--- src/rtl/button_debounce_multi_if.sv ---
// Button bank bus: raw button pins in, debounced level and event pulses out.
interface button_debounce_multi_if #(
  parameter int CHANNELS = 4
);
  logic [CHANNELS-1:0] button;
  logic [CHANNELS-1:0] btn_level;
  logic [CHANNELS-1:0] btn_press;
  logic [CHANNELS-1:0] btn_release;
  logic [CHANNELS-1:0] btn_long;

  modport master (output button, input btn_level, btn_press, btn_release, btn_long);
  modport slave  (input button, output btn_level, btn_press, btn_release, btn_long);
endinterface

--- src/rtl/button_debounce_multi.sv ---
// Multi-channel button debouncer: per-channel sync, restartable stability check, press/release pulses.
// Define BTN_LONG_PRESS_EN to enable the one-shot long-press pulse on btn_long.
module btn_debounce_lane #(
  parameter int DELAY = 1500000
`ifdef BTN_LONG_PRESS_EN
  , parameter int HOLD_CYC = 98500000
`endif
) (
  input  logic clk,
  input  logic rst,
  input  logic button,
  output logic level,
  output logic press,
  output logic rel,
  output logic long_p
);
  typedef enum logic [1:0] {IDLE, PRESS_CHK, HELD, REL_CHK} state_t;

`ifdef BTN_LONG_PRESS_EN
  localparam int CW = $clog2(DELAY + HOLD_CYC + 1);
  localparam logic [CW-1:0] HOLD_MAX  = CW'(HOLD_CYC);
  localparam logic [CW-1:0] HOLD_LAST = CW'(HOLD_CYC - 1);
`else
  localparam int CW = $clog2(DELAY + 1);
`endif
  localparam int RW = $clog2(DELAY + 1);
  localparam logic [CW-1:0] ACC_LAST = CW'(DELAY - 1);
  localparam logic [RW-1:0] REL_LAST = RW'(DELAY - 1);

  logic [1:0]    sync;
  logic          s;
  state_t        state, state_n;
  logic [CW-1:0] cnt, cnt_n;
  logic [RW-1:0] cnt_rel, cnt_rel_n;
  logic          press_n, rel_n, long_n;
  logic          lvl_q;
  logic [2:0]    evt_q;

  assign s = sync[1];

  // Decisions are registered into lvl_q/evt_q and retimed once more onto the
  // outputs, giving a k+2+DELAY edge latency from the first sampled edge.
  always_ff @(posedge clk) begin
    if (rst) begin
      sync    <= '0;
      state   <= IDLE;
      cnt     <= '0;
      cnt_rel <= '0;
      lvl_q   <= 1'b0;
      evt_q   <= '0;
      level   <= 1'b0;
      press   <= 1'b0;
      rel     <= 1'b0;
      long_p  <= 1'b0;
    end else begin
      sync    <= {sync[0], button};
      state   <= state_n;
      cnt     <= cnt_n;
      cnt_rel <= cnt_rel_n;
      lvl_q   <= (state_n == HELD) || (state_n == REL_CHK);
      evt_q   <= {long_n, rel_n, press_n};
      level   <= lvl_q;
      press   <= evt_q[0];
      rel     <= evt_q[1];
      long_p  <= evt_q[2];
    end
  end

  always_comb begin
    state_n   = state;
    cnt_n     = cnt;
    cnt_rel_n = cnt_rel;
    press_n   = 1'b0;
    rel_n     = 1'b0;
    long_n    = 1'b0;
    case (state)
      IDLE: begin
        cnt_n     = '0;
        cnt_rel_n = '0;
        if (s) begin
          state_n = PRESS_CHK;
          cnt_n   = CW'(1);
        end
      end
      PRESS_CHK: begin
        if (!s) begin
          state_n = IDLE;
          cnt_n   = '0;
        end else if (cnt == ACC_LAST) begin
          state_n = HELD;
          cnt_n   = '0;
          press_n = 1'b1;
        end else begin
          cnt_n = cnt + 1'b1;
        end
      end
      HELD: begin
        if (!s) begin
          state_n   = REL_CHK;
          cnt_rel_n = RW'(1);
        end
`ifdef BTN_LONG_PRESS_EN
        // Hold count stops at HOLD_MAX so the long pulse fires once per press.
        else if (cnt < HOLD_MAX) begin
          cnt_n  = cnt + 1'b1;
          long_n = (cnt == HOLD_LAST);
        end
`endif
      end
      REL_CHK: begin
        if (s) begin
          state_n = HELD;
        end else if (cnt_rel == REL_LAST) begin
          state_n = IDLE;
          cnt_n   = '0;
          rel_n   = 1'b1;
        end else begin
          cnt_rel_n = cnt_rel + 1'b1;
        end
      end
      default: state_n = IDLE;
    endcase
  end
endmodule

module button_debounce_multi #(
  parameter int CHANNELS   = 4,
  parameter int DELAY      = 1500000,
  parameter int LONG_DELAY = 100000000
) (
  input logic clk,
  input logic rst,
  button_debounce_multi_if.slave bus
);
  logic [CHANNELS-1:0] level_v, press_v, rel_v, long_v;

  if (DELAY < 2 || LONG_DELAY <= DELAY || CHANNELS < 1 || CHANNELS > 16) begin : g_bad_cfg
    $error("button_debounce_multi: illegal parameter set");
  end

  for (genvar i = 0; i < CHANNELS; i++) begin : g_lane
    btn_debounce_lane #(
      .DELAY(DELAY)
`ifdef BTN_LONG_PRESS_EN
      , .HOLD_CYC(LONG_DELAY - DELAY)
`endif
    ) u_lane (
      .clk   (clk),
      .rst   (rst),
      .button(bus.button[i]),
      .level (level_v[i]),
      .press (press_v[i]),
      .rel   (rel_v[i]),
      .long_p(long_v[i])
    );
  end

  assign bus.btn_level   = level_v;
  assign bus.btn_press   = press_v;
  assign bus.btn_release = rel_v;
  assign bus.btn_long    = long_v;
endmodule

--- src/flat_wrapper.sv ---
// flat-port wrapper written by rule: the top's interface ports become plain ports
module button_debounce_multi_flat 
#(
  parameter int CHANNELS   = 4,
  parameter int DELAY      = 1500000,
  parameter int LONG_DELAY = 100000000
)
  (clk, rst, bus_button, bus_btn_level, bus_btn_press, bus_btn_release, bus_btn_long);
  button_debounce_multi_if #(.CHANNELS(CHANNELS)) bus_i ();
  input logic clk;
  input logic rst;
  input wire logic [$bits(bus_i.button)-1:0] bus_button;
  output wire logic [$bits(bus_i.btn_level)-1:0] bus_btn_level;
  output wire logic [$bits(bus_i.btn_press)-1:0] bus_btn_press;
  output wire logic [$bits(bus_i.btn_release)-1:0] bus_btn_release;
  output wire logic [$bits(bus_i.btn_long)-1:0] bus_btn_long;
  assign bus_i.button = bus_button;
  assign bus_btn_level = bus_i.btn_level;
  assign bus_btn_press = bus_i.btn_press;
  assign bus_btn_release = bus_i.btn_release;
  assign bus_btn_long = bus_i.btn_long;
  button_debounce_multi #(.CHANNELS(CHANNELS), .DELAY(DELAY), .LONG_DELAY(LONG_DELAY)) u_core (.clk(clk), .rst(rst), .bus(bus_i));
endmodule
--- config.mk ---
export PLATFORM = asap7
export DESIGN_NAME = button_debounce_multi_flat
export DESIGN_NICKNAME = d
export VERILOG_FILES = /design/src/rtl/button_debounce_multi_if.sv /design/src/rtl/button_debounce_multi.sv /design/src/flat_wrapper.sv
export SDC_FILE = /design/constraint.sdc
export NUM_CORES = 1
export LEC_CHECK = 0
export BUFFER_PORTS_ARGS = -buffer_cell BUFx2_ASAP7_75t_R
export CAP_MARGIN = 20
export CORE_UTILIZATION = 50
export CORNER = BC
export DETAILED_ROUTE_END_ITERATION = 7
export PLACE_DENSITY = 0.67
export SYNTH_ARGS = -nofsm -noshare
export SYNTH_HDL_FRONTEND = slang
export SYNTH_SLANG_ARGS = --single-unit
--- constraint.sdc ---
# times in ps, capacitances in fF
create_clock -name clk -period 456 [get_ports clk]
set_input_delay 45.6 -clock clk [delete_from_list [all_inputs] [get_ports clk]]
set_output_delay 45.6 -clock clk [all_outputs]
set_load 1 [all_outputs]
==> flow_metrics.env, run 1 <==
export IMPL_die_w_um=18.77
export IMPL_drive_gt1_share_pct=23.78
export IMPL_place_area_um2=141.4
export IMPL_period_share_pct=63.61
export IMPL_via_per_inst=7.384
export IMPL_crit_required_ps=519
export IMPL_grt_use_total_pct=7.304
export IMPL_setup_violations=0
export IMPL_grt_ovfl_total=0
export IMPL_drtIter0Drc=251
export IMPL_hold_class="input pin to register"
export IMPL_die_area_um2=352.2
export IMPL_path_max_fanout=8
export IMPL_ctsResizeCount=0
export IMPL_m3WireLength_um=984
export IMPL_fp_coreArea_um2=275.7
export IMPL_dr_wl_m4_um=121
export IMPL_crit_arrival_ps=353
export IMPL_rsz0062_at_grt="false"
export IMPL_max_stage_delay_ps=53
export IMPL_whs_ps=9.164
export IMPL_powerDensity_nw_per_um2=8515
export IMPL_post_cts_setup_buffer_count=0
export IMPL_ys_ff_latch=204
export IMPL_setup_tns_ps=0
export IMPL_num_vias=8787
export IMPL_num_rows=61
export IMPL_wl_mm=2.115
export IMPL_min_period_ps=290.1
export IMPL_cts_sinks=204
export IMPL_critPathKind="register to register"
export IMPL_fmax_mhz=3448
export IMPL_path_buf_inv=0
export IMPL_critical_path_top_delay_family="simple AND/OR/NAND/NOR gates"
export IMPL_netlist_instances=1053
export IMPL_ant_nets=0
export IMPL_first_pass_iters=4
export IMPL_synthArstFlopShare_pct=0
export IMPL_p_switching_mw=0.2574
export IMPL_die_h_um=18.77
export IMPL_yosysTopAreaCellShare_pct=42.32
export IMPL_syn_avg_cell_area_um2=0.1335
export IMPL_cts_tree="done"
export IMPL_final_net_count=1058
export IMPL_seqPwrFrac_pct=53.8
export IMPL_wl_m2_um=958
export IMPL_clk_pin_slew_ps=12
export IMPL_slew_headroom_pct=48.02
export IMPL_cp_end_kind="register"
export IMPL_io_pins=22
export IMPL_drv_cap=0
export IMPL_seq_area_frac_synth_pct=42.32
export IMPL_clk_latency_ps=71
export IMPL_diodes=0
export IMPL_place_detailed_hpwl_mm=1.411
export IMPL_yosys_area_top_type="DFFHQNx1"
export IMPL_swShare_pct=20.37
export IMPL_yosys_top_cells_area="DFFHQNx1 42%, OAI21x1 5.9%, AND3x1 5.0%"
export IMPL_p_leak_nw=89.50
export IMPL_fin_area_um2=148.4
export IMPL_slew_violations=0
export IMPL_syn_to_final_growth_pct=5.560
export IMPL_gp_congestion=0.5287
export IMPL_p_int_mw=1.006
export IMPL_synthDistinctLibCells=34
export IMPL_clkPwrFrac_pct=44.7
export IMPL_crit_path_start_kind="register"
export IMPL_fillerInstances=1407
export IMPL_grt_pass1_wl_mm=3.565
export IMPL_fin_skew_ps=5.477
export IMPL_syn_area_um2=140.6
export IMPL_worst_pin_slew_ps=166.3
export IMPL_start_util_pct=50.98
export IMPL_grt_start_max_net_pins=31
export IMPL_numCtsBuffers=25
export IMPL_htreeDepth=1
export IMPL_finalHoldViolCount=0
export IMPL_grt_pass1_vias=8022
export IMPL_cpMaxStageDelayCell="OR5x1"
export IMPL_setup_ws_ps=165.9
export IMPL_place_ws_ps=161.7
export IMPL_cts_root_buf="BUFx4"
export IMPL_route_detailed_drc=0
export IMPL_clockBufferDepth=3
export IMPL_p_comb_share_pct=1.5
export IMPL_path_cells="OR5x1 > OR4x1 > OR5x1 > OR4x1 > NOR2x1 > XNOR2x1 > OA211x2"
export IMPL_port_buffers=17
export IMPL_vdd_drop_max_uv=2438
export IMPL_routedWlPerCell_um=1.777
export IMPL_synth_top_flop_cell="DFFHQNx1"
export IMPL_ys_warn_count=1
export IMPL_status="finished, final reports clean"
==> power by group through the flow <==
| stage | logic [mW] | registers [mW] | clock network, mW |
|---|---|---|---|
| after CTS | 0.0193 | 0.680 | 0.573 |
| final | 0.0192 | 0.680 | 0.564 |
| after detailed placement | 0.0177 | 0.701 | 0 |
| after floorplan | 0.0168 | 0.700 | 0 |
| after global placement | 0.0177 | 0.701 | 0 |
| after global routing | 0.0202 | 0.679 | 0.595 |
==> worst register-to-register path: stages, from the launching register on <==
cell	delay, ps
DFFHQNx1	51
OR5x1	47
OR4x1	42
OR5x1	54
OR4x1	39
NOR2x1	13
XNOR2x1	16
OA211x2	21
==> layer usage <==
metal | global-route usage [%] | vias up | share of wire, %
M7 | 0 | - | 0
M6 | 0 | 0 | 0
M5 | 1.567 | 0 | 2.4
M4 | 1.666 | 44 | 5.7
M3 | 14.07 | 250 | 47
M2 | 18.42 | 4795 | 45
M1 | - | 3698 | -
==> per-stage QoR <==
| step | utilization (%) | cells | power, mW |
|---|---|---|---|
| 4_1_cts | 53.72 | 1189 | 1.272 |
| 3_5_place_dp | 51.29 | 1138 | 0.7187 |
| 2_1_floorplan | - | 1056 | 0.7169 |
| 3_3_place_gp | 51.29 | 1138 | 0.7186 |
| 5_1_grt | 53.82 | 1190 | 1.295 |
| 6_report | 53.82 | 1190 | 1.263 |
==> cell type report <==
| class | count | area [µm²] | share of cell area (%) |
|---|---|---|---|
| timing repair buffer | 28 | 2.318 | 1.562 |
| inverter | 83 | 3.630 | 2.447 |
| clock inverter | 2 | 0.1895 | 0.1277 |
| clock buffer | 41 | 5.949 | 4.009 |
| sequential | 204 | 59.49 | 40.09 |
| tie | 4 | 0.1750 | 0.1179 |
| tap | 122 | 3.558 | 2.398 |
| multi-input combinational | 706 | 73.08 | 49.25 |
==> state kept, by name, summed over array words and instances (netlist names) <==
register	cells
u_core.g_lane.u_lane.cnt	84
u_core.g_lane.u_lane.cnt_rel	84
u_core.g_lane.u_lane.evt_q	8
u_core.g_lane.u_lane.level	4
u_core.g_lane.u_lane.press	4
u_core.g_lane.u_lane.rel	4
u_core.g_lane.u_lane.state	8
u_core.g_lane.u_lane.sync	8
==> cells in the final DEF (no fill, tap or decap), types with 8 or more instances in the layout <==
cell / synthesis / routed
AND2x2: 58 / 58
XOR2x2: 36 / 36
BUFx2: 57 / 32
AND5x1: 8 / 8
OA21x2: 10 / 10
OAI21x1: 71 / 71
INVx1: 83 / 83
OR3x1: 59 / 59
NOR2x1: 56 / 56
AOI21x1: 27 / 27
AND4x1: 21 / 21
OR4x1: 53 / 53
BUFx8: 0 / 22
NAND2x1: 48 / 48
AND3x1: 80 / 80
OR5x1: 30 / 30
AO21x1: 45 / 45
OR2x2: 38 / 38
OA211x2: 28 / 28
DFFHQNx1: 204 / 204
==> worst paths after layout <==
kind / startpoint / to / slack, ps / cells past startpoint
setup / recovery: u_core.g_lane[2].u_lane.cnt[0]$_SDFFE_PP0P_ / u_core.g_lane[2].u_lane.cnt[19]$_SDFFE_PP0P_ / 166 / 7
hold / removal: bus_button[3] / u_core.g_lane[3].u_lane.sync[0]$_SDFF_PP0_ / 9 / 4
setup reg to reg: u_core.g_lane[2].u_lane.cnt[0]$_SDFFE_PP0P_ / u_core.g_lane[2].u_lane.cnt[19]$_SDFFE_PP0P_ / 166 / 7
hold reg to reg: u_core.g_lane[1].u_lane.evt_q[1]$_SDFF_PP0_ / u_core.g_lane[1].u_lane.rel$_SDFF_PP0_ / 31 / 1
==> logic make-up after synthesis <==
kind of cell,Yosys count,synth area share (%)
AOI/OAI and AO/OA,204,16.53
xor gates and xnor gates,44,5.031
DFF,204,42.32
other,1,0.03112
and+or+nand+nor,458,30.42
buffers and inverters,142,5.663
==> synth_stat cells (all sizes together), types with 30 or more instances <==
cell and n:
BUF 59, DFFHQN 204, OR4 53, AO21 46, NAND2 48, NOR2 56, AND3 80, OR3 59
XOR2 36, OR2 38, OAI21 71, OR5 30, INV 83, AND2 58
==> what timing repair did <==
action	in CTS	in global routing
setup endpoints to repair	0	0
hold buffers	8	0
endpoints found under the hold margin	4	0
Power figures use the tool's default switching activity.
==> run 2: changes to the inputs <==
Settings changed: ABC_AREA set to 1.
Clock period 456 ps to 298 ps, I/O delays scaled along.
==> run 2 against run 1 <==
Worst setup slack got worse by 110 ps. Routed wire length up 53%. Sequential cell count did not move. Clock power increased by 71%. Combinational power increased to 3.2 times the previous value. Via count up 46%. Non-clock buffer count is 24 higher. Sequential share of layout area shrank 12 points. Maximum frequency up 22%. Core utilization fell by 1.1 points. Highest routed layer unchanged.
==> flow_metrics.env, run 2 <==
export IMPL_cp_end_kind="register"
export IMPL_setup_tns_ps=0
export IMPL_clkPwrFrac_pct=46.7
export IMPL_vdd_drop_max_uv=3950
export IMPL_slew_headroom_pct=62.23
export IMPL_ys_ff_latch=204
export IMPL_drive_gt1_share_pct=19.04
export IMPL_gp_congestion=0.5561
export IMPL_diodes=0
export IMPL_max_stage_delay_ps=50
export IMPL_seq_area_frac_synth_pct=29.09
export IMPL_cts_sinks=204
export IMPL_status="finished, final reports clean"
export IMPL_total_power_mw=2.069
export IMPL_layout_common_cells="307 x NAND2x1, 270 x NOR2x1, 204 x DFFHQNx1"
export IMPL_finalHoldViolCount=0
export IMPL_first_pass_iters=3
export IMPL_syn_area_um2=204.5
export IMPL_ant_nets=0
export IMPL_r2r_start="u_core.g_lane[0].u_lane.state[0]$_SDFF_PP0_"
export IMPL_via_per_inst=6.745
export IMPL_swShare_pct=21.28
export IMPL_crit_arrival_ps=299
export IMPL_cts_tree="done"
export IMPL_syn_avg_cell_area_um2=0.1180
export IMPL_path_cells="INVx1 > NAND3x1 > NOR3x1 > NAND2x2 > AOI21x1 > INVx2 > OR2x2 > AOI21x1"
export IMPL_syn_to_final_growth_pct=3.929
export IMPL_grt_use_total_pct=8.199
export IMPL_yosys_top_cells_count="307 x NAND2x1, 270 x NOR2x1, 204 x DFFHQNx1"
export IMPL_yosys_area_top_type="DFFHQNx1"
export IMPL_fp_coreArea_um2=403.5
export IMPL_rrSetupSlack_ps=59
export IMPL_num_rows=74
export IMPL_netlist_instances=1733
export IMPL_clk_latency_ps=74
export IMPL_final_net_count=1742
export IMPL_mostFrequentLayoutCell="NAND2x1"
export IMPL_grt_ovfl_total=0
export IMPL_rsz0062_at_grt="false"
export IMPL_largestRegisters="u_core.g_lane.u_lane.cnt x84, u_core.g_lane.u_lane.cnt_rel x84"
export IMPL_die_h_um=22.22
export IMPL_worst_pin_slew_ps=120.9
export IMPL_grt_start_max_net_pins=42
export IMPL_p_comb_share_pct=3.0
export IMPL_ys_warn_count=1
export IMPL_io_pins=22
export IMPL_port_buffers=17
export IMPL_min_period_ps=238.5
export IMPL_post_cts_setup_buffer_count=0
export IMPL_die_w_um=22.22
export IMPL_drv_cap=0
export IMPL_route_detailed_drc=0
export IMPL_p_leak_nw=127.2
export IMPL_critPathKind="register to register"
export IMPL_grt_pass1_vias=12420
export IMPL_die_area_um2=493.9
export IMPL_numCtsBuffers=26
export IMPL_seqPwrFrac_pct=50.3
export IMPL_crit_path_start_kind="register"
export IMPL_fin_area_um2=212.5
export IMPL_synthDistinctLibCells=35
export IMPL_fin_skew_ps=5.702
export IMPL_setup_violations=0
export IMPL_cpMaxStageDelayCell="DFFHQNx1"
export IMPL_p_switching_mw=0.4403
export IMPL_crit_start="u_core.g_lane[0].u_lane.state[0]$_SDFF_PP0_"
export IMPL_hold_class="input pin to register"
export IMPL_slew_violations=0
export IMPL_path_max_fanout=17
export IMPL_start_util_pct=50.68
export IMPL_holdPathEnd="u_core.g_lane[3].u_lane.sync[0]$_SDFF_PP0_"
export IMPL_fmax_mhz=4192
export IMPL_routedWlPerCell_um=1.703
export IMPL_place_detailed_hpwl_mm=2.326
export IMPL_crit_required_ps=359
export IMPL_hold_depth=5
export IMPL_yosys_cell_count_top_type="NAND2x1"
export IMPL_rr_worst_depth=8
export IMPL_clockBufferDepth=3
export IMPL_period_share_pct=80.05
export IMPL_grt_pass1_wl_mm=5.547
export IMPL_wl_mm=3.240
export IMPL_worstReg2RegEnd="u_core.g_lane[0].u_lane.cnt_rel[7]$_SDFFE_PP0P_"
export IMPL_htreeDepth=1
export IMPL_synth_top_flop_cell="DFFHQNx1"
export IMPL_p_int_mw=1.628
export IMPL_cts_root_buf="BUFx4"
export IMPL_synthArstFlopShare_pct=0
export IMPL_yosysTopAreaCellShare_pct=29.09
export IMPL_crit_top_cell="AOI21x1"
export IMPL_path_buf_inv=2
export IMPL_min_from="bus_button[3]"
export IMPL_powerDensity_nw_per_um2=9733
export IMPL_clk_pin_slew_ps=12
export IMPL_drtIter0Drc=208
export IMPL_critical_path_top_delay_family="simple AND/OR/NAND/NOR gates"
export IMPL_num_vias=12830
export IMPL_place_area_um2=204.4
export IMPL_yosys_top_cells_area="DFFHQNx1 29%, NAND2x1 13%, NOR2x1 12%"
[run 2: cell count changes in the layout (fill, tap and decap cells not counted), moves of 28 or more]
cell,change
AOI21x1,+134
INVx1,+111
NAND2x1,+259
NAND3x1,+43
NOR2x1,+214
OA211x2,-28
OA21x2,+48
OR2x2,-29
OR3x1,-52
OR4x1,-42
OR5x1,-30
[run 2: what timing repair did]
action,CTS,global route
hold buffers,16,1
endpoints found under the hold margin,13,1
gates resized for setup,0,0
endpoints found under the setup margin,0,0
[run 2: worst max path at each step]
stage                                                           end  cells past startpoint
detailed placement  u_core.g_lane[0].u_lane.cnt_rel[7]$_SDFFE_PP0P_                      8
floorplan              u_core.g_lane[1].u_lane.cnt[10]$_SDFFE_PP0P_                     10
global placement    u_core.g_lane[0].u_lane.cnt_rel[7]$_SDFFE_PP0P_                      8
finish              u_core.g_lane[0].u_lane.cnt_rel[7]$_SDFFE_PP0P_                      8
CTS                 u_core.g_lane[0].u_lane.cnt_rel[7]$_SDFFE_PP0P_                      8
global route        u_core.g_lane[0].u_lane.cnt_rel[7]$_SDFFE_PP0P_                      8
[run 2: cell families (layout without fill, tap and decap cells)]
kind of cell	count (synthesis)	count (layout)	synth area share [%]
AO/OA/AOI/OAI	331	331	17.86
buffers and inverters	292	310	8.427
flip-flops	204	204	29.09
XOR/XNOR	57	57	4.470
AND/OR/NAND/NOR	848	848	40.13
other	1	4	0.02139
[run 2: area by class of cell]
class,instances,area (µm²)
clock buffers,45,6.838
clock inverters,1,0.07290
fillers,2163,191.0
inverters,212,9.652
multi-input cells,1236,127.7
flip-flops and latches,204,59.49
well taps,148,4.316
tie cells,4,0.1750
repair buffers,52,4.257
[run 2: power by group through the flow]
stage,sequential (mW),combinational (mW),clock [mW]
6_report,1.04,0.0611,0.967
5_1_grt,1.04,0.0646,1.02
4_1_cts,1.04,0.0618,0.982
3_5_place_dp,1.07,0.0571,0
3_3_place_gp,1.07,0.0568,0
2_1_floorplan,1.07,0.0566,0
[run 2: worst reg2reg max path: stages, from the launching register on]
cell and delay (ps):
DFFHQNx1 50, INVx1 23, NAND3x1 12, NOR3x1 15, NAND2x2 12, AOI21x1 32, INVx2 41, OR2x2 34
AOI21x1 8
[run 2: routing by layer]
| layer | track usage (%) | wire length, µm | vias to the layer above |
|---|---|---|---|
| M7 | 0 | 0 | - |
| M1 | - | - | 5456 |
| M2 | 20.24 | 1435 | 7015 |
| M6 | 0 | 0 | 0 |
| M5 | 1.323 | 69 | 0 |
| M4 | 1.401 | 145 | 55 |
| M3 | 16.76 | 1590 | 303 |
[run 2: stage by stage]
stage	setup WS (ps)	std cells	util [%]	hold slack (ps)
floorplan	93.51	1736	-	31.95
global placement	61.80	1839	50.65	33.16
detailed placement	60.38	1839	50.65	33.17
CTS	62.61	1901	52.65	0.8700
global route	46.71	1902	52.67	0.03402
finish	59.45	1902	52.67	4.428
==> run 3: changes to the inputs <==
Settings changed: ABC_AREA 1 to 0.
Clock period 298 ps to 240 ps, I/O delays scaled along.
==> run 3 against run 2 <==
The flow now finishes with violations (setup timing). Critical endpoint is now u_core.g_lane[3].u_lane.cnt[14]$_SDFFE_PP0P_. Global-route usage down 0.17 points. Sequential power rose by 24%. Power increased by 19%. Worst hold slack worse by 2.3 ps. Register-to-register slack lost 62 ps.
==> flow_metrics.env, run 3 (same netlist as run 1, synthesis figures left out) <==
export IMPL_grt_pass1_vias=8920
export IMPL_seqPwrFrac_pct=52.4
export IMPL_die_area_um2=352.2
export IMPL_p_switching_mw=0.4901
export IMPL_p_comb_share_pct=1.9
export IMPL_place_area_um2=155.8
export IMPL_fmax_mhz=4127
export IMPL_start_util_pct=50.98
export IMPL_clk_latency_ps=71
export IMPL_crit_path_start_kind="register"
export IMPL_via_per_inst=6.999
export IMPL_clk_pin_slew_ps=12
export IMPL_crit_arrival_ps=307
export IMPL_finalHoldViolCount=0
export IMPL_htreeDepth=1
export IMPL_cts_sinks=204
export IMPL_path_max_fanout=12
export IMPL_ant_nets=0
export IMPL_cp_end_kind="register"
export IMPL_failed_checks="setup timing"
export IMPL_clkPwrFrac_pct=45.7
export IMPL_num_rows=61
export IMPL_io_pins=22
export IMPL_setup_violations=3
export IMPL_mostFrequentLayoutCell="DFFHQNx1"
export IMPL_vdd_drop_max_uv=4910
export IMPL_diodes=0
export IMPL_hold_class="input pin to register"
export IMPL_p_int_mw=1.971
export IMPL_routedWlPerCell_um=1.669
export IMPL_syn_to_final_growth_pct=18.06
export IMPL_drtIter0Drc=217
export IMPL_setup_ws_ps=-2.336
export IMPL_swShare_pct=19.91
export IMPL_cts_tree="done"
export IMPL_drive_gt1_share_pct=35.96
export IMPL_powerDensity_nw_per_um2=14830
export IMPL_crit_required_ps=305
export IMPL_slew_violations=0
export IMPL_setup_tns_ps=-4.954
export IMPL_drv_cap=0
export IMPL_fin_skew_ps=4.946
export IMPL_port_buffers=17
export IMPL_die_w_um=18.77
export IMPL_grt_pass1_wl_mm=3.895
export IMPL_slew_headroom_pct=79.43
export IMPL_total_power_mw=2.461
export IMPL_fillerInstances=1451
export IMPL_die_h_um=18.77
export IMPL_fin_area_um2=166.0
export IMPL_status="complete, but fails checks"
export IMPL_fp_coreArea_um2=275.7
export IMPL_first_pass_iters=4
export IMPL_numCtsBuffers=25
export IMPL_route_detailed_drc=0
export IMPL_grt_ovfl_total=0
export IMPL_num_vias=9652
export IMPL_final_net_count=1246
export IMPL_critPathKind="register to register"
export IMPL_worst_pin_slew_ps=65.83
export IMPL_min_period_ps=242.3
export IMPL_place_detailed_hpwl_mm=1.623
export IMPL_clockBufferDepth=3
export IMPL_wl_mm=2.302
export IMPL_p_leak_nw=117.0
export IMPL_cts_root_buf="BUFx4"
export IMPL_largestRegisters="u_core.g_lane.u_lane.cnt x84, u_core.g_lane.u_lane.cnt_rel x84"
export IMPL_layout_common_cells="199 x DFFHQNx1, 170 x BUFx3, 83 x INVx1"
export IMPL_grt_start_max_net_pins=24
export IMPL_period_share_pct=101.0
export IMPL_rsz0062_at_grt="true"
export IMPL_gp_congestion=0.5420
export IMPL_grt_use_total_pct=8.027
==> run 3: changes by cell type in the layout (fill, tap and decap cells not counted), moves of 42 or more <==
cell and delta:
OR4x1 +42, NOR2x1 -215, INVx1 -111, NAND3x1 -43, NAND2x1 -259, BUFx3 +155, OR3x1 +51, AOI21x1 -133
OA21x2 -48
==> run 3: timing repair <==
item | in CTS | in global routing
endpoints found under the hold margin | 18 | 0
endpoints found under the setup margin | 20 | 28
hold buffers | 18 | 0
gates cloned | 0 | 2
pin swaps | 1 | 19
setup buffers | 6 | 16
resized for setup | 2 | 5
==> run 3: worst paths after layout <==
path                                                   start                                            to  slack (ps)  depth (start not counted)
min reg2reg      u_core.g_lane[1].u_lane.evt_q[1]$_SDFF_PP0_        u_core.g_lane[1].u_lane.rel$_SDFF_PP0_          30                          1
min                                                      rst      u_core.g_lane[3].u_lane.press$_SDFF_PP0_           2                          4
max reg2reg  u_core.g_lane[3].u_lane.cnt_rel[2]$_SDFFE_PP0P_  u_core.g_lane[3].u_lane.cnt[14]$_SDFFE_PP0P_          -2                          8
max          u_core.g_lane[3].u_lane.cnt_rel[2]$_SDFFE_PP0P_  u_core.g_lane[3].u_lane.cnt[14]$_SDFFE_PP0P_          -2                          8
==> run 3: area by class of cell <==
type / instances / area, µm² / area share (%)
Multi-Input combinational cell: 707 / 73.70 / 44.41
Tap cell: 122 / 3.558 / 2.144
Tie cell: 4 / 0.1750 / 0.1054
Clock buffer: 43 / 6.415 / 3.866
Clock inverter: 1 / 0.1021 / 0.06150
Inverter: 83 / 3.630 / 2.188
Timing Repair Buffer: 215 / 18.81 / 11.33
Sequential cell: 204 / 59.56 / 35.89
==> run 3: per-layer routing <==
metal / wire (µm) / global-route usage, % / part of all wire, % / up-vias
M1: - / - / - / 4076
M5: 52 / 1.461 / 2.3 / 0
M6: 0 / 0 / 0 / 0
M2: 1005 / 20.06 / 44 / 5240
M4: 139 / 1.598 / 6.0 / 46
M7: 0 / 0 / 0 / -
M3: 1105 / 16.00 / 48 / 290
==> run 3: worst max-delay path, stage by stage (launching register included) <==
cell      delay, ps
DFFHQNx2         42
OR5x1            34
OR5x1            34
OR4x1            29
AND2x4           20
BUFx3            15
OA21x2           22
BUFx6f           19
AND2x2           17
==> run 3: power by group through the flow <==
stage | Sequential [mW] | Clock, mW | Combinational (mW)
finish | 1.29 | 1.12 | 0.0477
floorplan | 1.33 | 0 | 0.0320
global route | 1.29 | 1.19 | 0.0500
global placement | 1.33 | 0 | 0.0406
detailed placement | 1.33 | 0 | 0.0407
CTS | 1.29 | 1.14 | 0.0479
==> run 3: metrics by stage <==
| step | hold WS, ps | setup WS, ps | instances | utilization (%) |
|---|---|---|---|---|
| after floorplan | 26.15 | -37.74 | 1056 | - |
| after global placement | 32.98 | -11.11 | 1293 | 56.50 |
| after detailed placement | 33.05 | -14.08 | 1293 | 56.50 |
| after CTS | 0.5226 | 0.03542 | 1361 | 59.56 |
| after global routing | 0.1618 | -5.315 | 1379 | 60.19 |
| final | 2.117 | -2.336 | 1379 | 60.19 |
